## config.mk

```make
export PLATFORM = ihp-sg13g2
export DESIGN_NAME = audio_sample_feeder_flat
export DESIGN_NICKNAME = d
export VERILOG_FILES = /design/src/rtl/audio_pkg.sv /design/src/rtl/audio_sample_feeder_if.sv /design/src/rtl/audio_frame_fifo.sv /design/src/rtl/audio_sample_feeder.sv /design/src/flat_wrapper.sv
export SDC_FILE = /design/constraint.sdc
export NUM_CORES = 1
export LEC_CHECK = 0
export ABC_AREA = 1
export BUFFER_PORTS_ARGS = -buffer_cell sg13g2_buf_2
export CAP_MARGIN = 30
export CORE_MARGIN = 22
export CORE_UTILIZATION = 50
export CTS_CLUSTER_SIZE = 7
export DETAILED_ROUTE_END_ITERATION = 6
export PLACE_DENSITY = 0.66
export SLEW_MARGIN = 20
export SYNTH_ARGS = -nofsm -noshare
export SYNTH_HDL_FRONTEND = slang
export SYNTH_HIERARCHICAL = 1
export SYNTH_SLANG_ARGS = --single-unit
```

## constraint.sdc

```tcl
create_clock -name CLK_DAC -period 2.5 [get_ports CLK_DAC]
set_clock_uncertainty 0.2 [all_clocks]
set_input_delay 0.5 -clock CLK_DAC [delete_from_list [all_inputs] [get_ports CLK_DAC]]
set_output_delay 0.5 -clock CLK_DAC [all_outputs]
set_load 0.005 [all_outputs]
```

## src/rtl/audio_pkg.sv

```systemverilog
// Shared types for the audio sample feeder.
//   SAMPLE_WIDTH : default bits per channel sample
//   feed_state_t : FILL (pre-filling / silent) or RUN (playing)
//   channel_t    : LEFT / RIGHT slot of the next transmitter request
//   frame_t      : one stereo frame {l, r} as stored in the FIFO
package audio_pkg;

    localparam int unsigned SAMPLE_WIDTH = 16;

    typedef enum logic {
        FILL = 1'b0,
        RUN  = 1'b1
    } feed_state_t;

    typedef enum logic {
        LEFT  = 1'b0,
        RIGHT = 1'b1
    } channel_t;

    typedef struct packed {
        logic [SAMPLE_WIDTH-1:0] l;
        logic [SAMPLE_WIDTH-1:0] r;
    } frame_t;

endpackage

```

## src/rtl/audio_sample_feeder_if.sv

```systemverilog
// Producer / transmitter side bus of the audio sample feeder.
//   master : sound generator + I2S transmitter (drive frames, REQ, UNDERRUN_CLR)
//   slave  : the feeder (returns IN_READY, SAMPLE_OUT, LEVEL, PLAYING, UNDERRUN)
interface audio_sample_feeder_if #(
    parameter int unsigned SAMPLE_WIDTH = 16,
    parameter int unsigned FIFO_DEPTH   = 8
);
    logic [SAMPLE_WIDTH-1:0]       IN_L;
    logic [SAMPLE_WIDTH-1:0]       IN_R;
    logic                          IN_VALID;
    logic                          IN_READY;
    logic                          REQ;
    logic [SAMPLE_WIDTH-1:0]       SAMPLE_OUT;
    logic [$clog2(FIFO_DEPTH):0]   LEVEL;
    logic                          PLAYING;
    logic                          UNDERRUN;
    logic                          UNDERRUN_CLR;

    modport master (
        output IN_L, IN_R, IN_VALID, REQ, UNDERRUN_CLR,
        input  IN_READY, SAMPLE_OUT, LEVEL, PLAYING, UNDERRUN
    );

    modport slave (
        input  IN_L, IN_R, IN_VALID, REQ, UNDERRUN_CLR,
        output IN_READY, SAMPLE_OUT, LEVEL, PLAYING, UNDERRUN
    );
endinterface

```

## src/rtl/audio_frame_fifo.sv

```systemverilog
// Synchronous stereo-frame FIFO with first-word fall-through read data.
//   clk, rst_n : clock, async active-low reset
//   wr_i       : write wdata_i (ignored when full)
//   rd_i       : pop head frame (ignored when empty)
//   rdata_c    : head frame, valid while !empty_c
//   full_c     : FIFO_DEPTH frames stored
//   empty_c    : no frame stored
//   level_o    : registered frame count, 0..FIFO_DEPTH
module audio_frame_fifo
    import audio_pkg::*;
#(
    parameter int unsigned FIFO_DEPTH = 8
) (
    input  logic                        clk,
    input  logic                        rst_n,
    input  logic                        wr_i,
    input  logic                        rd_i,
    input  frame_t                      wdata_i,
    output frame_t                      rdata_c,
    output logic                        full_c,
    output logic                        empty_c,
    output logic [$clog2(FIFO_DEPTH):0] level_o
);

    localparam int unsigned AW = $clog2(FIFO_DEPTH);
    localparam int unsigned CW = AW + 1;

    frame_t          mem_q [FIFO_DEPTH];
    logic [AW-1:0]   wr_ptr_q;
    logic [AW-1:0]   rd_ptr_q;
    logic [CW-1:0]   count_q;
    logic            wr_en;
    logic            rd_en;

    assign full_c  = (count_q == CW'(FIFO_DEPTH));
    assign empty_c = (count_q == '0);
    assign wr_en   = wr_i && !full_c;
    assign rd_en   = rd_i && !empty_c;
    assign rdata_c = mem_q[rd_ptr_q];
    assign level_o = count_q;

    // Storage; pointers wrap naturally because FIFO_DEPTH is a power of two.
    always_ff @(posedge clk) begin
        if (wr_en) mem_q[wr_ptr_q] <= wdata_i;
    end

    // Pointers and occupancy count.
    always_ff @(posedge clk or negedge rst_n) begin
        if (!rst_n) begin
            wr_ptr_q <= '0;
            rd_ptr_q <= '0;
            count_q  <= '0;
        end else begin
            if (wr_en) wr_ptr_q <= wr_ptr_q + AW'(1);
            if (rd_en) rd_ptr_q <= rd_ptr_q + AW'(1);
            case ({wr_en, rd_en})
                2'b10:   count_q <= count_q + CW'(1);
                2'b01:   count_q <= count_q - CW'(1);
                default: count_q <= count_q;
            endcase
        end
    end

endmodule

```

## src/rtl/audio_sample_feeder.sv

```systemverilog
// Audio sample feeder: buffers stereo frames and answers each transmitter
// REQ rising edge with the next sample, alternating LEFT then RIGHT.
// Playback starts (and restarts after underrun) only once START_LEVEL frames
// are buffered, and state changes only on LEFT events so frames never split.
// Optional macro AUDIO_FEED_HOLD_EN: while silent after something has played,
// repeat the last played L/R instead of outputting 0.
//   CLK_DAC : bit clock shared with the transmitter
//   RESET_n : async active-low reset
//   bus     : slave side of audio_sample_feeder_if (frames in, REQ, samples out,
//             LEVEL, PLAYING, sticky UNDERRUN with UNDERRUN_CLR)
// SAMPLE_WIDTH must equal audio_pkg::SAMPLE_WIDTH since frame_t lives there.
module audio_sample_feeder #(
    parameter int unsigned SAMPLE_WIDTH = audio_pkg::SAMPLE_WIDTH,
    parameter int unsigned FIFO_DEPTH   = 8,
    parameter int unsigned START_LEVEL  = 4
) (
    input  logic                  CLK_DAC,
    input  logic                  RESET_n,
    audio_sample_feeder_if.slave  bus
);

    import audio_pkg::*;

    localparam int unsigned LW = $clog2(FIFO_DEPTH) + 1;

    feed_state_t              state_q, state_d;
    channel_t                 phase_q, phase_d;
    logic                     req_prev_q;
    logic [SAMPLE_WIDTH-1:0]  sample_q, sample_d;
    logic [SAMPLE_WIDTH-1:0]  hold_r_q, hold_r_d;
    logic                     underrun_q, underrun_d;
    logic                     playing_q;
    logic                     ready_q, ready_d;

    logic                     req_evt_c;
    logic                     pop_c;
    logic                     push_c;
    logic [LW-1:0]            level;
    logic [LW-1:0]            level_nxt_c;
    logic [SAMPLE_WIDTH-1:0]  silence_l_c;
    logic [SAMPLE_WIDTH-1:0]  silence_r_c;
    frame_t                   head_c;
    frame_t                   wframe_c;
    logic                     full_c;
    logic                     empty_c;

    assign wframe_c.l = bus.IN_L;
    assign wframe_c.r = bus.IN_R;
    assign push_c     = bus.IN_VALID && ready_q && !full_c;
    assign req_evt_c  = bus.REQ && !req_prev_q;

    audio_frame_fifo #(
        .FIFO_DEPTH (FIFO_DEPTH)
    ) u_fifo (
        .clk     (CLK_DAC),
        .rst_n   (RESET_n),
        .wr_i    (push_c),
        .rd_i    (pop_c),
        .wdata_i (wframe_c),
        .rdata_c (head_c),
        .full_c  (full_c),
        .empty_c (empty_c),
        .level_o (level)
    );

`ifdef AUDIO_FEED_HOLD_EN
    // Last popped frame; stays 0 until the first frame has played.
    logic [SAMPLE_WIDTH-1:0] last_l_q;
    logic [SAMPLE_WIDTH-1:0] last_r_q;

    always_ff @(posedge CLK_DAC or negedge RESET_n) begin
        if (!RESET_n) begin
            last_l_q <= '0;
            last_r_q <= '0;
        end else if (pop_c) begin
            last_l_q <= SAMPLE_WIDTH'(head_c.l);
            last_r_q <= SAMPLE_WIDTH'(head_c.r);
        end
    end

    assign silence_l_c = last_l_q;
    assign silence_r_c = last_r_q;
`else
    assign silence_l_c = '0;
    assign silence_r_c = '0;
`endif

    // State and output registers.
    always_ff @(posedge CLK_DAC or negedge RESET_n) begin
        if (!RESET_n) begin
            state_q    <= FILL;
            phase_q    <= LEFT;
            req_prev_q <= 1'b0;
            sample_q   <= '0;
            hold_r_q   <= '0;
            underrun_q <= 1'b0;
            playing_q  <= 1'b0;
            ready_q    <= 1'b0;
        end else begin
            state_q    <= state_d;
            phase_q    <= phase_d;
            req_prev_q <= bus.REQ;
            sample_q   <= sample_d;
            hold_r_q   <= hold_r_d;
            underrun_q <= underrun_d;
            playing_q  <= (state_d == RUN);
            ready_q    <= ready_d;
        end
    end

    // Next state: LEFT events decide play/fill/underrun, RIGHT events replay held R.
    always_comb begin
        state_d    = state_q;
        phase_d    = phase_q;
        sample_d   = sample_q;
        hold_r_d   = hold_r_q;
        underrun_d = underrun_q && !bus.UNDERRUN_CLR;
        pop_c      = 1'b0;

        if (req_evt_c) begin
            phase_d = (phase_q == LEFT) ? RIGHT : LEFT;
            if (phase_q == RIGHT) begin
                sample_d = hold_r_q;
            end else begin
                sample_d = silence_l_c;
                hold_r_d = silence_r_c;
                case (state_q)
                    RUN: begin
                        if (!empty_c) begin
                            pop_c = 1'b1;
                        end else begin
                            state_d    = FILL;
                            underrun_d = 1'b1;
                        end
                    end
                    FILL: begin
                        if (level >= LW'(START_LEVEL)) begin
                            state_d = RUN;
                            pop_c   = 1'b1;
                        end
                    end
                endcase
                if (pop_c) begin
                    sample_d = SAMPLE_WIDTH'(head_c.l);
                    hold_r_d = SAMPLE_WIDTH'(head_c.r);
                end
            end
        end

        // Ready reflects the count after this cycle's write/pop, so no write is taken while full.
        level_nxt_c = level + LW'(push_c) - LW'(pop_c);
        ready_d     = (level_nxt_c != LW'(FIFO_DEPTH));
    end

    assign bus.IN_READY   = ready_q;
    assign bus.SAMPLE_OUT = sample_q;
    assign bus.LEVEL      = level;
    assign bus.PLAYING    = playing_q;
    assign bus.UNDERRUN   = underrun_q;

endmodule

```

## src/flat_wrapper.sv

```systemverilog
// flat-port wrapper written by rule: the top's interface ports become plain ports
module audio_sample_feeder_flat import audio_pkg::*;
#(
    parameter int unsigned SAMPLE_WIDTH = audio_pkg::SAMPLE_WIDTH,
    parameter int unsigned FIFO_DEPTH   = 8,
    parameter int unsigned START_LEVEL  = 4
)
  (CLK_DAC, RESET_n, bus_IN_L, bus_IN_R, bus_IN_VALID, bus_REQ, bus_UNDERRUN_CLR, bus_IN_READY, bus_SAMPLE_OUT, bus_LEVEL, bus_PLAYING, bus_UNDERRUN);
  audio_sample_feeder_if #(.SAMPLE_WIDTH(SAMPLE_WIDTH), .FIFO_DEPTH(FIFO_DEPTH)) bus_i ();
  input  logic CLK_DAC;
  input  logic RESET_n;
  input wire logic [$bits(bus_i.IN_L)-1:0] bus_IN_L;
  input wire logic [$bits(bus_i.IN_R)-1:0] bus_IN_R;
  input wire logic [$bits(bus_i.IN_VALID)-1:0] bus_IN_VALID;
  input wire logic [$bits(bus_i.REQ)-1:0] bus_REQ;
  input wire logic [$bits(bus_i.UNDERRUN_CLR)-1:0] bus_UNDERRUN_CLR;
  output wire logic [$bits(bus_i.IN_READY)-1:0] bus_IN_READY;
  output wire logic [$bits(bus_i.SAMPLE_OUT)-1:0] bus_SAMPLE_OUT;
  output wire logic [$bits(bus_i.LEVEL)-1:0] bus_LEVEL;
  output wire logic [$bits(bus_i.PLAYING)-1:0] bus_PLAYING;
  output wire logic [$bits(bus_i.UNDERRUN)-1:0] bus_UNDERRUN;
  assign bus_i.IN_L = bus_IN_L;
  assign bus_i.IN_R = bus_IN_R;
  assign bus_i.IN_VALID = bus_IN_VALID;
  assign bus_i.REQ = bus_REQ;
  assign bus_i.UNDERRUN_CLR = bus_UNDERRUN_CLR;
  assign bus_IN_READY = bus_i.IN_READY;
  assign bus_SAMPLE_OUT = bus_i.SAMPLE_OUT;
  assign bus_LEVEL = bus_i.LEVEL;
  assign bus_PLAYING = bus_i.PLAYING;
  assign bus_UNDERRUN = bus_i.UNDERRUN;
  audio_sample_feeder #(.SAMPLE_WIDTH(SAMPLE_WIDTH), .FIFO_DEPTH(FIFO_DEPTH), .START_LEVEL(START_LEVEL)) u_core (.CLK_DAC(CLK_DAC), .RESET_n(RESET_n), .bus(bus_i));
endmodule
```

==> run_results.csv, run 1 <==
group,metric,value,unit
logic_synthesis,synth-compound-area-share,19.8,%
grt,grt-ovfl-total,0,
power_and_ir_drop,vdd_drop_max,20.4,mV
floorplan,taps,0,
cts,ctsHtreeMaxLevel,3,
cts,cts.sinks,303,
grt,grt_first_pass_wirelength,78700,um
timing,rsz0062_at_grt,"no",
place,gp_congestion,0.469,
place,place.detailed.hpwl,38200,um
logic_synthesis,synth.area.mux_share,0.0692,%
logic_synthesis,synth_comb_area_leader,"compound AO/OA/AOI/OAI gates",
grt,grtUsageTotal,9.02,%
floorplan,dieArea,74600,sq um
logic_synthesis,ys_ff_latch,303,
run_status,outcome,"finished, final reports clean",
cts,cts_tree,"built",
route,wl,50400,um
final_layout,area_growth,16.1,%
timing,finalHoldViolCount,0,
timing,drv_fanout,0,
place,dp_cells,1879,
power_and_ir_drop,p_leak,1.53,uW
cts,clockRootBuffer,"buf_8",
critical_path,criticalPathCategory,"reg -> reg",
route,avgRoutedWirePerCell,26.0,um
critical_path,cpLargestDelayFamily,"buffers and inverters",
cts,cts_buffer_depth,3,
timing,setup_viol,0,
final_layout,final_nets,1971,
logic_synthesis,ys_seq_area_share,56.6,%
critical_path,crit_chain,"nor2_2 > nand3_1 > inv_1 > inv_1 > nand3_1 > inv_1 > nand2_2 > inv_8 > nand2_2 > nor2_2 > buf_1 > buf_1 > nor2_2 > a21oi_1",
grt,antenna_found_initial,0,
floorplan,core,51900,sq um
final_layout,fillerInstances,2690,
logic_synthesis,syn_area_per_cell,17.6,sq um
timing,setup_tns,0,ns
timing,slew_violations,0,
critical_path,start_kind,"register",
route,ant_nets,0,
power_and_ir_drop,power.density,651,nW/um^2
critical_path,max_stage_delay,0.27,ns
logic_synthesis,synth_cells,1491,
cts,ctsHoldBuffers,0,
timing,fin_crit_sh,81.3,%
final_layout,stdcell_count,1937,
timing,max_slew_margin,88.8,%
route,routed_via_density,5.79,
route,drtIter0Drc,617,
cts,cts_setup_buffers,0,
floorplan,top_level_ports,60,
critical_path,worstPathRequired,2.49,ns
logic_synthesis,synth_cell_types,33,
floorplan,die_y,273,um
critical_path,cpMaxStageDelayCell,"dfrbpq_1",
route,vias,11207,
critical_path,path_buf_inv,6,
logic_synthesis,synth-simple-area-share,12.5,%
cts,insertion_delay,0.32,ns
critical_path,end_kind,"register",
place,dp_slack,0.411,ns
floorplan,start_util,50.5,%
cts,ctsResizeCount,0,
floorplan,rows,60,
logic_synthesis,synth-xor-area-share,0.553,%
min_path,hold_class,"in -> reg",
cts,clkTransAtPathRegs,0.02,ns
route,dr.pass1.iters,4,
job,maxCapViolCount,0,
timing,fin_ws,0.468,ns
critical_path,crit_path_max_fanout,8,
grt,grt_pass1_vias,11599,
cts,cts_buffers,53,
route,drc,0,
final_layout,insertedDiodeCount,0,
critical_path,cp_data_arrival_time,2.02,ns
logic_synthesis,syn_area,26200,sq um
final_layout,drive_gt1_share,11.5,%
place,portBuffers,59,
timing,tightest_slew,0.282,ns
grt,grt_max_degree,9,
floorplan,fp.dieW,273,um
logic_synthesis,yosys_warnings,5,
timing,fmaxAchievable,492,MHz
timing,period_needed,2.03,ns
-- Yosys cell counts --
| cell type | number | area, sq um |
|---|---|---|
| inv_2 | 6 | 43.5 |
| xnor2_1 | 10 | 145 |
| buf_2 | 24 | 218 |
| nand2_1 | 251 | 1820 |
| a21o_1 | 4 | 50.8 |
| nor2b_2 | 1 | 12.7 |
| nor4_2 | 1 | 21.8 |
| nand4_1 | 2 | 21.8 |
| nand2_2 | 25 | 272 |
| nor2_2 | 36 | 392 |
| and2_1 | 1 | 9.07 |
| inv_8 | 1 | 18.1 |
| nand3_1 | 23 | 209 |
| nor2_1 | 56 | 406 |
| a22oi_1 | 38 | 412 |
| buf_4 | 4 | 58.1 |
| nand2b_1 | 1 | 9.07 |
| buf_16 | 7 | 318 |
| buf_8 | 51 | 1200 |
| o21ai_1 | 281 | 2550 |
| mux2_1 | 1 | 18.1 |
| nand3b_1 | 1 | 12.7 |
| nor2b_1 | 1 | 9.07 |
| nor3_2 | 3 | 49.0 |
| a21oi_2 | 18 | 261 |
| a221oi_1 | 51 | 740 |
| dfrbpq_1 | 303 | 14800 |
| buf_1 | 23 | 167 |
| tiehi | 1 | 7.26 |
| and3_1 | 1 | 12.7 |
| nor3_1 | 2 | 18.1 |
| inv_1 | 134 | 729 |
| a21oi_1 | 129 | 1170 |
-- per-layer routing --
layer   wire [um]  GRT usage [%]  up-vias
Metal2      26200           21.8     5111
Metal5         75              0        -
Metal1          -              -     5921
Metal4       1180         0.0234        4
Metal3      23000           14.9      171
-- worst register-to-register path, stage by stage, from the launching register on --
cell and delay (ns):
dfrbpq_1 0.27, nor2_2 0.09, nand3_1 0.07, inv_1 0.04, inv_1 0.03, nand3_1 0.12
inv_1 0.09, nand2_2 0.18, inv_8 0.06, nand2_2 0.08, nor2_2 0.07, buf_1 0.21
buf_1 0.26, nor2_2 0.07, a21oi_1 0.07
-- sequential cells by signal, indices dropped and copies added, names as in the netlist --
register and count:
u_core/bus.IN_READY 1, u_core/bus.PLAYING 1, u_core/bus.SAMPLE_OUT 16, u_core/bus.UNDERRUN 1, u_core/hold_r_q 16, u_core/phase_q 1, u_core/req_prev_q 1, u_core/u_fifo/level_o 4
u_core/u_fifo/mem_q 256, u_core/u_fifo/rd_ptr_q 3, u_core/u_fifo/wr_ptr_q 3
-- kinds of logic (layout without fill, tap and decap cells) --
logic type             count (synthesis)  after routing
buffers and inverters                250            441
AND/OR/NAND/NOR                      405            405
XOR/XNOR                              10             10
other                                  1            256
multiplexers                           1              1
AO/OA/AOI/OAI                        521            521
flip-flops                           303            303
-- cell type report --
cell class                      instances  area (sq um)  share of cell area [%]
Multi-Input combinational cell        937          8630                    28.3
Timing Repair Buffer                  242          1900                    6.24
Clock buffer                           58          2430                    8.00
Inverter                              141           791                    2.60
Sequential cell                       303         14800                    48.7
Tie cell                              256          1860                    6.10
-- where the power goes --
group | switching (uW) | internal (uW)
clock network | 1500 | 3090
logic | 3090 | 1710
registers | 791 | 9640
-- worst paths after layout --
| path | slack (ns) | cells after the start | to | from |
|---|---|---|---|---|
| hold / removal | 0.08 | 1 | u_core/req_prev_q$_DFF_PN0_ | bus_REQ |
| min in group asynchronous | 0.23 | 1 | u_core/bus.SAMPLE_OUT[1]$_DFFE_PN0P_ | RESET_n |
| max in group asynchronous | 1.38 | 3 | u_core/hold_r_q[8]$_DFFE_PN0P_ | RESET_n |
| setup reg to reg | 0.47 | 14 | u_core/u_fifo/mem_q[7][21]$_DFFE_PP_ | u_core/u_fifo/level_o[0]$_DFFE_PN0P_ |
| hold reg to reg | 0.09 | 2 | u_core/bus.UNDERRUN$_DFF_PN0_ | u_core/bus.UNDERRUN$_DFF_PN0_ |
| setup / recovery | 0.47 | 14 | u_core/u_fifo/mem_q[7][21]$_DFFE_PP_ | u_core/u_fifo/level_o[0]$_DFFE_PN0P_ |
-- cell usage in the layout (no fill, tap or decap), types with 18 or more instances in the layout --
cell and count:
buf_2 72, a21oi_2 18, buf_16 49, nand2_1 251
a21oi_1 129, dfrbpq_1 303, o21ai_1 281, tiehi 256
nor2_2 36, inv_1 134, nand2_2 25, buf_1 168
a221oi_1 51, nor2_1 56, a22oi_1 38, nand3_1 23
-- through the flow --
step / power [uW] / hold WS, ns / util [%] / cell area [sq um]
after floorplan: 13800 / 0.0646 / - / 28100
after global placement: 15100 / 0.0765 / 54.0 / 28000
after detailed placement: 15300 / 0.0822 / 54.0 / 28000
after CTS: 19900 / 0.0446 / 58.6 / 30500
after global routing: 20800 / 0.0275 / 58.6 / 30500
final: 19800 / 0.0752 / 58.6 / 30500
(Power assumes the default switching activity.)
==> inputs of run 2 (changes only) <==
PLACE_DENSITY = 0.69   (was 0.66)
clock period = 1.8 ns   (was 2.5 ns; I/O delays follow)
==> run_results.csv, run 2 (synthesized netlist as in run 1, its figures left out) <==
group,metric,value,unit
timing,max_slew_margin,88.5,%
final_layout,multi_input_area,8630,sq um
power_and_ir_drop,switching_share,26.9,%
final_layout,fillerInstances,2654,
route,wl_metal2,27000,um
power_and_ir_drop,clock_power_share,22.6,%
final_layout,final_common_cell,"dfrbpq_1",
final_layout,final_nets,2023,
place,gp_congestion,0.470,
place,dp_cells,1903,
cts,clkTransAtPathRegs,0.03,ns
cts,cts_tree,"built",
route,ant_nets,0,
critical_path,worstPathRequired,1.79,ns
floorplan,top_level_ports,60,
timing,drv_fanout,0,
final_layout,stdcell_count,1989,
final_layout,largest_reg_flops,256,
route,wl_metal4,1280,um
route,avgRoutedWirePerCell,25.8,um
floorplan,die_y,273,um
final_layout,final_cell_area,31700,sq um
timing,holdWs,0.0247,ns
timing,fin_crit_sh,94.7,%
critical_path,criticalPathCategory,"reg -> reg",
critical_path,cp_data_arrival_time,1.69,ns
final_layout,insertedDiodeCount,0,
power_and_ir_drop,vdd_drop_max,26.3,mV
grt,grt_max_degree,9,
floorplan,core,51900,sq um
floorplan,rows,60,
grt,grt_pass1_vias,11654,
route,routed_via_density,5.76,
grt,grtUsageTotal,9.09,%
place,place.detailed.hpwl,39000,um
route,dr.pass1.iters,4,
critical_path,start_kind,"register",
timing,slew_violations,0,
cts,insertion_delay,0.32,ns
power_and_ir_drop,switching_power,7570,uW
power_and_ir_drop,pwr-share-comb,26.0,%
grt,grt_first_pass_wirelength,79300,um
critical_path,end_kind,"register",
timing,setup_viol,0,
cts,clockRootBuffer,"buf_8",
cts,cts.sinks,303,
power_and_ir_drop,p_leak,1.48,uW
cts,cts_buffers,53,
final_layout,seq_area,14800,sq um
route,vias,11448,
final_layout,drive_gt1_share,15.0,%
critical_path,crit_path_max_fanout,8,
floorplan,dieArea,74600,sq um
timing,fmaxAchievable,587,MHz
timing,period_needed,1.70,ns
run_status,outcome,"finished, final reports clean",
place,post_dp_cell_area,28700,sq um
power_and_ir_drop,power.density,887,nW/um^2
final_layout,layout_common_cells,"303 x dfrbpq_1, 281 x o21ai_1, 256 x tiehi, 250 x nand2_1, 134 x inv_1",
final_layout,top_register,"u_core/u_fifo/mem_q",
timing,rsz0062_at_grt,"yes",
power_and_ir_drop,seqPwrFrac,51.4,%
cts,ctsHtreeMaxLevel,3,
min_path,hold_class,"in -> reg",
floorplan,taps,0,
timing,fin_ws,0.0952,ns
timing,tightest_slew,0.289,ns
place,dp_slack,-0.133,ns
timing,finalHoldViolCount,0,
grt,grt-ovfl-total,0,
power_and_ir_drop,p_int,20600,uW
route,drc,0,
route,routed-wl-metal3,23100,um
final_layout,area_growth,20.9,%
grt,antenna_found_initial,0,
place,portBuffers,59,
cts,cts_buffer_depth,3,
route,drtIter0Drc,601,
route,wl,51400,um
power_and_ir_drop,finalPower,28100,uW
floorplan,fp.dieW,273,um
floorplan,start_util,50.5,%
job,maxCapViolCount,0,
run 2: changes by cell type in the layout (fill, tap and decap cells not counted), sizes merged:
| cell | before | now |
|---|---|---|
| dlygate4sd3 | 0 | 24 |
| buf | 300 | 328 |
run 2: final timing paths:
path | start | endpoint | slack, ns | cells after the start
worst max-delay path | u_core/u_fifo/level_o[2]$_DFFE_PN0P_ | u_core/u_fifo/mem_q[5][30]$_DFFE_PP_ | 0.1 | 15
worst min-delay path | bus_IN_L[15] | u_core/u_fifo/mem_q[5][31]$_DFFE_PP_ | 0.02 | 3
worst max register to register | u_core/u_fifo/level_o[2]$_DFFE_PN0P_ | u_core/u_fifo/mem_q[5][30]$_DFFE_PP_ | 0.1 | 15
worst min register to register | u_core/u_fifo/mem_q[1][25]$_DFFE_PP_ | u_core/u_fifo/mem_q[1][25]$_DFFE_PP_ | 0.09 | 2
max in group asynchronous | RESET_n | u_core/hold_r_q[7]$_DFFE_PN0P_ | 0.88 | 3
min in group asynchronous | RESET_n | u_core/bus.SAMPLE_OUT[14]$_DFFE_PN0P_ | 0.07 | 1
run 2: final cells by class:
| type | count | area share (%) |
|---|---|---|
| tie cells | 256 | 5.86 |
| multi-input cells | 937 | 27.2 |
| repair buffers | 294 | 9.99 |
| inverters | 141 | 2.49 |
| clock buffers | 58 | 7.68 |
| flip-flops and latches | 303 | 46.8 |
run 2: per-layer routing:
layer	global-route usage, %	share of wire, %
Metal5	0	0
Metal4	0.0527	2.5
Metal3	14.8	45
Metal2	22.3	53
run 2: power groups by stage:
stage | Sequential [uW] | Combinational, uW | Clock, uW
after global routing | 14700 | 8220 | 6650
after detailed placement | 14500 | 7110 | 0
after CTS | 14500 | 7210 | 6410
final | 14500 | 7320 | 6360
after floorplan | 14100 | 5050 | 0
after global placement | 14400 | 6900 | 0
run 2: timing repair:
action / CTS / global route
setup buffers: 1 / 3
cloned: 0 / 0
hold endpoints to repair: 22 / 6
pin swaps: 0 / 2
gates resized for setup: 0 / 25
hold buffers: 19 / 5
setup endpoints to repair: 4 / 150
run 2: through the flow:
step | setup TNS [ns] | utilization, %
floorplan | 0 | -
global placement | 0 | 55.3
detailed placement | -0.493 | 55.3
CTS | 0 | 60.6
global route | -1.60 | 61.1
finish | 0 | 61.1
run 2: worst max-delay path, cell delays in order, from the launching register on:
cell      delay, ns
dfrbpq_1       0.18
inv_2          0.05
nand3_1        0.06
inv_1          0.04
inv_1          0.03
nand3_1        0.08
inv_1          0.07
nand2_2        0.07
buf_8          0.10
inv_8          0.03
nand2_2        0.07
nor3_2         0.20
buf_2          0.19
buf_8          0.11
nand2_2        0.04
o21ai_1        0.04
